**config.mk**
```make
export PLATFORM = asap7
export DESIGN_NAME = crc_enc_arbiter
export DESIGN_NICKNAME = d
export VERILOG_FILES = /design/src/rtl/crc_enc_pkg.sv /design/src/rtl/rr_arbiter.sv /design/src/rtl/crc_enc_arbiter.sv
export SDC_FILE = /design/constraint.sdc
export NUM_CORES = 1
export LEC_CHECK = 0
export BUFFER_PORTS_ARGS = -buffer_cell BUFx2_ASAP7_75t_R
export CORE_UTILIZATION = 45
export CORNER = WC
export CTS_CLUSTER_SIZE = 40
export DETAILED_ROUTE_END_ITERATION = 16
export PLACE_DENSITY = 0.9
export RECOVER_POWER = 50
export REMOVE_ABC_BUFFERS = 1
export SYNTH_ARGS = -nofsm -noshare
export SYNTH_HDL_FRONTEND = slang
export SYNTH_HIERARCHICAL = 1
export SYNTH_MINIMUM_KEEP_SIZE = 0
export SYNTH_SLANG_ARGS = --single-unit
```
**constraint.sdc**
```tcl
# times in ps, capacitances in fF
create_clock -name clk -period 730 [get_ports clk]
set_input_delay 36.5 -clock clk [delete_from_list [all_inputs] [get_ports clk]]
set_output_delay 36.5 -clock clk [all_outputs]
set_load 0.5 [all_outputs]
```
**src/rtl/crc_enc_pkg.sv**
```systemverilog
// Shared definitions for the CRC-24 encoder arbiter: codeword geometry,
// encoder latency default and the arbiter FSM state type.
package crc_enc_pkg;

    localparam int K_DEF       = 40;
    localparam int N_DEF       = 64;
    localparam int CRC_W       = 24;
    localparam int ENC_LAT_DEF = 2;

    // Codeword layout: {data[K-1:0], crc[CRC_W-1:0]}
    localparam int CW_CRC_LSB  = 0;
    localparam int CW_DATA_LSB = CRC_W;

    typedef enum logic [1:0] {
        ST_IDLE,
        ST_START,
        ST_WAIT,
        ST_OUT
    } arb_state_e;

endpackage

```
**src/rtl/rr_arbiter.sv**
```systemverilog
// Combinational round-robin arbiter: picks the first asserted request
// searching upward from last_grant+1 with wrap-around.
module rr_arbiter #(
    parameter int R    = 4,
    parameter int IDXW = (R > 1) ? $clog2(R) : 1
) (
    input  logic [R-1:0]    req,
    input  logic [IDXW-1:0] last_grant,
    output logic [R-1:0]    grant,
    output logic [IDXW-1:0] grant_idx,
    output logic            grant_valid
);

    logic [2*R-1:0] req_dbl;
    logic [R-1:0]   req_rot;
    int             base;
    int             pos;

    always_comb begin
        // NOTE: every output gets a default first so no path can infer a latch.
        grant       = '0;
        grant_idx   = '0;
        grant_valid = 1'b0;
        pos         = 0;
        base        = int'(last_grant) + 1;
        if (base >= R) begin
            base = 0;
        end
        // Rotating the doubled vector puts the highest-priority request at bit 0.
        req_dbl = {req, req} >> base;
        req_rot = req_dbl[R-1:0];
        for (int i = 0; i < R; i++) begin
            if (!grant_valid && req_rot[i]) begin
                grant_valid = 1'b1;
                pos         = i + base;
                if (pos >= R) begin
                    pos = pos - R;
                end
            end
        end
        if (grant_valid) begin
            grant     = R'(1) << pos;
            grant_idx = IDXW'(pos);
        end
    end

endmodule

```
**src/rtl/crc_enc_arbiter.sv**
```systemverilog
// Round-robin front end sharing one CRC-24 encoder between R requesters.
// Define CRC_ARB_STATS_EN to add the stat_jobs / stat_timeouts counters.
module crc_enc_arbiter
    import crc_enc_pkg::*;
#(
    parameter int R           = 4,
    parameter int K           = K_DEF,
    parameter int N           = N_DEF,
    parameter int IDW         = 2,
    parameter int ENC_LAT     = ENC_LAT_DEF,
    parameter int ENC_TIMEOUT = 16
) (
    input  logic           clk,
    input  logic           reset,
    input  logic [R-1:0]   req_valid,
    input  logic [R*K-1:0] req_data,
    output logic [R-1:0]   req_ready,
    output logic           enc_start,
    output logic [K-1:0]   enc_data,
    input  logic           enc_done,
    input  logic [N-1:0]   enc_codeword,
    output logic           out_valid,
    input  logic           out_ready,
    output logic [N-1:0]   out_data,
    output logic [IDW-1:0] out_id,
    output logic           busy,
`ifdef CRC_ARB_STATS_EN
    output logic [15:0]    stat_jobs,
    output logic [15:0]    stat_timeouts,
`endif
    output logic           timeout_err
);

    localparam int AW    = (R > 1) ? $clog2(R) : 1;
    localparam int CNT_W = $clog2(ENC_TIMEOUT + 1);

    localparam logic [CNT_W-1:0] LAT_M1 = CNT_W'(ENC_LAT - 1);
    localparam logic [CNT_W-1:0] TO_M1  = CNT_W'(ENC_TIMEOUT - 1);

    arb_state_e     state_q, state_d;
    logic [AW-1:0]  last_grant_q, last_grant_d;
    logic [AW-1:0]  id_q, id_d;
    logic [K-1:0]   hold_q, hold_d;
    logic [CNT_W-1:0] cnt_q, cnt_d;
    logic [N-1:0]   out_data_q, out_data_d;
    logic [IDW-1:0] out_id_q, out_id_d;

    logic [R-1:0]   grant;
    logic [AW-1:0]  grant_idx;
    logic           grant_valid;
    logic           done_qual;

    rr_arbiter #(
        .R    (R),
        .IDXW (AW)
    ) u_rr_arbiter (
        .req         (req_valid),
        .last_grant  (last_grant_q),
        .grant       (grant),
        .grant_idx   (grant_idx),
        .grant_valid (grant_valid)
    );

    // A done left high from the previous job is ignored until the encoder
    // has had ENC_LAT cycles to work on the current one.
    assign done_qual = enc_done && (cnt_q >= LAT_M1);

    always_comb begin
        state_d      = state_q;
        last_grant_d = last_grant_q;
        id_d         = id_q;
        hold_d       = hold_q;
        cnt_d        = cnt_q;
        out_data_d   = out_data_q;
        out_id_d     = out_id_q;
        req_ready    = '0;
        enc_start    = 1'b0;
        timeout_err  = 1'b0;

        unique case (state_q)
            ST_IDLE: begin
                if (grant_valid) begin
                    req_ready = grant;
                    id_d      = grant_idx;
                    for (int i = 0; i < R; i++) begin
                        if (grant[i]) begin
                            hold_d = req_data[i*K +: K];
                        end
                    end
                    state_d = ST_START;
                end
            end
            ST_START: begin
                enc_start = 1'b1;
                cnt_d     = '0;
                state_d   = ST_WAIT;
            end
            ST_WAIT: begin
                if (cnt_q != '1) begin
                    cnt_d = cnt_q + 1'b1;
                end
                if (done_qual) begin
                    out_data_d = enc_codeword;
                    out_id_d   = IDW'(id_q);
                    state_d    = ST_OUT;
                end else if (cnt_q == TO_M1) begin
                    timeout_err  = 1'b1;
                    last_grant_d = id_q;
                    state_d      = ST_IDLE;
                end
            end
            ST_OUT: begin
                if (out_ready) begin
                    last_grant_d = out_id_q[AW-1:0];
                    state_d      = ST_IDLE;
                end
            end
            default: begin
                state_d = ST_IDLE;
            end
        endcase
    end

    always_ff @(posedge clk or posedge reset) begin
        if (reset) begin
            state_q      <= ST_IDLE;
            last_grant_q <= AW'(R - 1);
            id_q         <= '0;
            hold_q       <= '0;
            cnt_q        <= '0;
            out_data_q   <= '0;
            out_id_q     <= '0;
        end else begin
            // NOTE: sequential state uses non-blocking assignments only.
            state_q      <= state_d;
            last_grant_q <= last_grant_d;
            id_q         <= id_d;
            hold_q       <= hold_d;
            cnt_q        <= cnt_d;
            out_data_q   <= out_data_d;
            out_id_q     <= out_id_d;
        end
    end

    assign enc_data  = hold_q;
    assign out_valid = (state_q == ST_OUT);
    assign out_data  = out_data_q;
    assign out_id    = out_id_q;
    assign busy      = (state_q != ST_IDLE);

`ifdef CRC_ARB_STATS_EN
    logic [15:0] stat_jobs_q, stat_jobs_d;
    logic [15:0] stat_timeouts_q, stat_timeouts_d;

    always_comb begin
        stat_jobs_d     = stat_jobs_q;
        stat_timeouts_d = stat_timeouts_q;
        if (out_valid && out_ready) begin
            stat_jobs_d = stat_jobs_q + 16'd1;
        end
        if (timeout_err) begin
            stat_timeouts_d = stat_timeouts_q + 16'd1;
        end
    end

    always_ff @(posedge clk or posedge reset) begin
        if (reset) begin
            stat_jobs_q     <= '0;
            stat_timeouts_q <= '0;
        end else begin
            stat_jobs_q     <= stat_jobs_d;
            stat_timeouts_q <= stat_timeouts_d;
        end
    end

    assign stat_jobs     = stat_jobs_q;
    assign stat_timeouts = stat_timeouts_q;
`endif

endmodule
```
==> results.cfg, run 1 <==
[status]
outcome = finished, violations left
violations = capacitance limit, slew limit

[global_routing]
globalRouteTotalUtil_pct = 13.3
grt_pass1_wl_um = 4770
grt_pass1_vias = 9408
grt.overflow.total = 0
grt_max_degree = 67

[place]
port_buffers = 345
dp.cells = 1235
hpwlAfterDp_um = 2040
place.gp.congestion = 0.608

[worst_setup_path]
end_kind = primary output
cp.required_ps = 694
cp_top_family = buffers and inverters
max_stage_delay_ps = 99
crit_slowest_cell = DFFASRHQNx1
crit_chain = INVx1, INVx5, AO21x1, AO22x1, AND2x2, BUFx2, AND2x2, BUFx2
cp_max_fo = 41
worstSetupPathType = register to primary output
arrival_ps = 631
startpoint_type = register
critPathBufInv = 4

[synthesis]
ys.flop_type = DFFASRHQNx1
async_flop_share_pct = 100
ys_warn_count = 33
syn_avg_cell_area_um2 = 0.138
postSynthCellCount = 703
ys_types = 35
synth-seq-cells = 117
syn_area_um2 = 97.2
synth_top_area_cell = DFFASRHQNx1
synth.top_cell.area_share_pct = 45.6
yosys-top-cells-area = DFFASRHQNx1 (46%), OA21x2 (11%), AO222x2 (7.0%), OR2x2 (6.0%), INVx1 (5.4%)
ys_seq_area_share_pct = 45.6

[sta]
fmaxAchievable_ghz = 1.50
rsz0062_at_grt = false
clock_skew_ps = 8.45
finalHoldViolCount = 0
tightest_slew_ps = 763
setup_viol = 0
slew_violations = 120
relSlewSlack_pct = -139
period_minus_slack_ps = 668
min_period_over_period_pct = 91.5
fin_hold_ws_ps = 6.90

[cts]
tritoncts = done
clockRootBuffer = BUFx4
clkTransAtPathRegs_ps = 24
cts_setup_buffers = 0
cts_made_buffers = 17
clock-sinks = 117
ctsLongestPathBuffers = 2
htreeDepth = 4
clk_latency_ps = 121

[route]
postRouteAntennaNets = 0
totalWireLength_um = 3100
via_per_inst = 6.52
drcViolationCount = 0
routedWlPerCell_um = 2.09
vias = 9655
drt_iter0_markers = 175
drt_pass1_iterations = 3

[power]
power.leakage_nw = 1540
p_sw_share_pct = 33.7
internal-power_uw = 655
peakVddDrop_v = 0.00220
combPwrFrac_pct = 52.1
clkPwrFrac_pct = 16.4
p_total_uw = 990
power_frac_seq_pct = 31.5
p_switching_uw = 333
powerDensity_nw_per_um2 = 6710

[hold_path]
min_path_type = input port to register

[layout]
multi_input_area_um2 = 42.0
syn2layout_area_growth_pct = 51.8
nNetsFinal = 1591
fin_util_pct = 69.2
register_area_um2 = 44.4
mostFrequentLayoutCell = BUFx2
final_cells = 1480
final_cell_mix = BUFx2 (563), INVx1 (120), DFFASRHQNx1 (117), TIEHIx1 (117), OA21x2 (107)
fillCellCount = 821
drive_gt1_share_pct = 64.3
diodes = 0

[floorplan]
coreArea_um2 = 213
ios = 346
fp.dieW_um = 16.7
initial_utilization_pct = 45.6
num_rows = 54
die_h_um = 16.7
die-area_um2 = 279

[run]
drv_cap = 1
==> flip-flops by register name, indices dropped and copies added (netlist names) <==
register	cells
cnt_q	5
enc_data	40
id_q	2
last_grant_q	2
out_data	64
out_id	2
state_q	2
==> synth_stat cells, types with 2 or more instances <==
master and number:
NOR2x1 6, BUFx2 32, OR3x1 5, AO32x1 2, OR2x2 67, OA22x2 2
AOI21x1 3, AND3x1 5, DFFASRHQNx1 117, OA211x2 4, BUFx6f 5, BUFx3 6
OAI21x1 6, INVx2 2, AO222x2 39, AO22x1 3, AO21x1 49, OR4x1 3
BUFx12f 6, INVx1 121, OA21x2 107, NAND2x1 50, AND2x2 51
==> routing by layer <==
layer  global-route usage, %  vias to the layer above  part of all wire, %  wire length [um]
M1                         -                     3517                    -                 -
M2                      26.2                     4990                   29               909
M3                      27.3                      991                   48              1500
M4                      7.48                      155                   17               534
M5                      4.09                        2                  4.9               152
M6                         0                        0                    0                 0
M7                         0                        -                    0                 0
==> power groups by stage <==
stage | combinational [mW] | clock [mW] | sequential, mW
global route | 0.538 | 0.169 | 0.315
detailed placement | 0.466 | 0 | 0.313
CTS | 0.506 | 0.163 | 0.310
global placement | 0.460 | 0 | 0.311
floorplan | 0.337 | 0 | 0.308
finish | 0.515 | 0.162 | 0.312
==> kinds of logic (layout without fill, tap and decap cells) <==
group,Yosys count,in the layout,share of synthesized area [%]
other,1,117,0.0450
buffers and inverters,175,728,11.2
flip-flops,117,117,45.6
AO/OA/AOI/OAI,217,217,25.5
AND/OR/NAND/NOR,193,193,17.6
==> final timing paths <==
kind | depth (start not counted) | from | slack [ps] | to
max in group asynchronous | 5 | reset | 85 | out_data[35]
worst max register to register | 10 | last_grant_q[1] | 84 | enc_data[31]
worst min register to register | 1 | last_grant_q[0] | 81 | last_grant_q[0]
worst min-delay path | 5 | out_ready | 7 | last_grant_q[0]
worst max-delay path | 8 | last_grant_q[1] | 62 | req_ready[3]
min in group asynchronous | 4 | reset | 173 | out_data[17]
==> repair_timing <==
| action | in CTS | in global routing |
|---|---|---|
| hold buffers | 213 | 0 |
| hold endpoints to repair | 163 | 0 |
| gates resized for setup | 0 | 0 |
==> per-stage QoR <==
step	cell area (um^2)	setup TNS [ps]	setup WS [ps]
5_1_grt	148	0	38.3
6_report	148	0	62.2
2_1_floorplan	97.0	-15614	-389
3_5_place_dp	127	0	136
3_3_place_gp	127	0	142
4_1_cts	148	0	62.6
==> tightest hold or removal path: stages <==
cell and delay, ps:
BUFx2 20, BUFx2 26, NAND2x1 17, NAND2x1 31
OAI21x1 20
==> cell type report <==
| cell class | count | area share [%] |
|---|---|---|
| multi-input cells | 410 | 28.5 |
| clock buffers | 18 | 2.42 |
| repair buffers | 571 | 28.4 |
| clock inverters | 14 | 1.26 |
| flip-flops and latches | 117 | 30.1 |
| well taps | 108 | 2.13 |
| tie cells | 117 | 3.47 |
| inverters | 125 | 3.80 |
No activity file was read; power rests on OpenSTA's default activity.
==> inputs of run 2 (changes only) <==
--- a/config.mk
+++ b/config.mk
@@ -12,7 +12,6 @@
 export DETAILED_ROUTE_END_ITERATION = 16
 export PLACE_DENSITY = 0.9
 export RECOVER_POWER = 50
-export REMOVE_ABC_BUFFERS = 1
 export SYNTH_ARGS = -nofsm -noshare
 export SYNTH_HDL_FRONTEND = slang
 export SYNTH_HIERARCHICAL = 1
==> results.cfg, run 2 (synthesized netlist as in run 1, its figures left out) <==
[worst_setup_path]
cp.required_ps = 818
startpoint = last_grant_q[1]
max_stage_delay_ps = 110
startpoint_type = register
arrival_ps = 738
timing.rr.start = last_grant_q[1]
worstSetupPathType = register to register
crit_chain = INVx1, INVx5, AO21x1, AO22x1, AND2x2, NOR2x1, BUFx2, AO222x2, BUFx2, OA21x2
cp_top_family = buffers and inverters
end_kind = register
crit_slowest_cell = BUFx2
cp_max_fo = 40
path_common_cell = BUFx2
critPathBufInv = 4
r2r_slack_ps = 80

[cts]
cts_setup_buffers = 0
clkTransAtPathRegs_ps = 24
clock-sinks = 117
tritoncts = done
cts_made_buffers = 17
clockRootBuffer = BUFx4
clk_latency_ps = 123
ctsLongestPathBuffers = 2
htreeDepth = 4

[place]
placed_area_um2 = 127
port_buffers = 345
hpwlAfterDp_um = 2070
place.gp.congestion = 0.619
dp.cells = 1234

[hold_path]
min_path_type = input port to register
min_from = req_valid[0]

[route]
via_per_inst = 6.64
totalWireLength_um = 3150
drt_pass1_iterations = 3
postRouteAntennaNets = 0
vias = 9827
drt_iter0_markers = 312
drcViolationCount = 0
routedWlPerCell_um = 2.12

[sta]
finalSetupTns_ps = 0
fmaxAchievable_ghz = 1.54
rsz0062_at_grt = false
slew_violations = 0
finalHoldViolCount = 0
clock_skew_ps = 9.09
setup_viol = 0
min_period_over_period_pct = 89.0
period_minus_slack_ps = 650
fin_hold_ws_ps = 6.58
relSlewSlack_pct = 3.94
tightest_slew_ps = 307

[global_routing]
grt_pass1_wl_um = 4800
globalRouteTotalUtil_pct = 13.4
grt_pass1_vias = 9462
grt.overflow.total = 0
grt_max_degree = 73

[run]
drv_cap = 0

[layout]
fin_util_pct = 69.4
mostFrequentLayoutCell = BUFx2
final_cell_mix = BUFx2 (568), INVx1 (119), DFFASRHQNx1 (117), TIEHIx1 (117), OA21x2 (107)
drive_gt1_share_pct = 64.4
syn2layout_area_growth_pct = 52.2
diodes = 0
final_area_um2 = 148
nNetsFinal = 1592
largest_reg_flops = 64
final_cells = 1481

[floorplan]
num_rows = 54
initial_utilization_pct = 45.6
ios = 346
die_h_um = 16.7
fp.dieW_um = 16.7
coreArea_um2 = 213
die-area_um2 = 279

[power]
power.leakage_nw = 1540
powerDensity_nw_per_um2 = 6740
peakVddDrop_v = 0.00279

[status]
outcome = finished clean
==> run 2: cell types whose count changed in the layout (fill, tap and decap cells not counted), moves of 2 or more <==
cell,delta
BUFx2,+5
BUFx3,-3
INVx3,-2
INVx5,-2
INVx6,+2
INVx8,+2
==> run 2: worst min-delay path, cell delays in order <==
cell and delay, ps:
BUFx2 27, INVx1 20, AO21x1 34, OA21x2 35
==> run 2: power by group <==
part           total, mW  leakage, nW  switching, mW  internal [mW]
combinational      0.520         1130          0.221          0.298
clock              0.168          102         0.0777         0.0905
sequential         0.310          307         0.0417          0.268
==> run 2: per-layer routing <==
metal  global-route usage, %  wire (um)  up-vias
M7                         0          0        -
M6                         0          0        0
M5                      6.61        277        2
M4                      5.39        455      302
M3                      27.5       1530      987
M2                      26.2        880     5017
M1                         -          -     3519
==> run 2: final cells by class <==
| type | count | area (um^2) |
|---|---|---|
| flip-flops and latches | 117 | 44.4 |
| clock buffers | 18 | 3.54 |
| repair buffers | 572 | 41.9 |
| clock inverters | 14 | 2.29 |
| inverters | 125 | 5.67 |
| fillers | 901 | 65.4 |
| multi-input cells | 410 | 42.0 |
| tie cells | 117 | 5.12 |
| well taps | 108 | 3.15 |
==> run 2: path summary, 6_finish.rpt <==
kind	endpoint	cells past startpoint
min reg2reg	last_grant_q[0]	1
max	enc_data[16]	10
min in group asynchronous	enc_data[0]	4
max in group asynchronous	out_data[39]	5
max reg2reg	enc_data[16]	10
min	id_q[0]	4
==> run 2: metrics by stage <==
stage	total power, mW	worst slack (ps)
finish	0.998	80.4
global route	1.03	72.0
CTS	0.987	101
detailed placement	0.779	132
global placement	0.772	138
floorplan	0.665	200
==> run 2: what timing repair did <==
action                                 CTS  global route
hold buffers                           214             1
gates resized for setup                  0             0
endpoints found under the hold margin  179             1
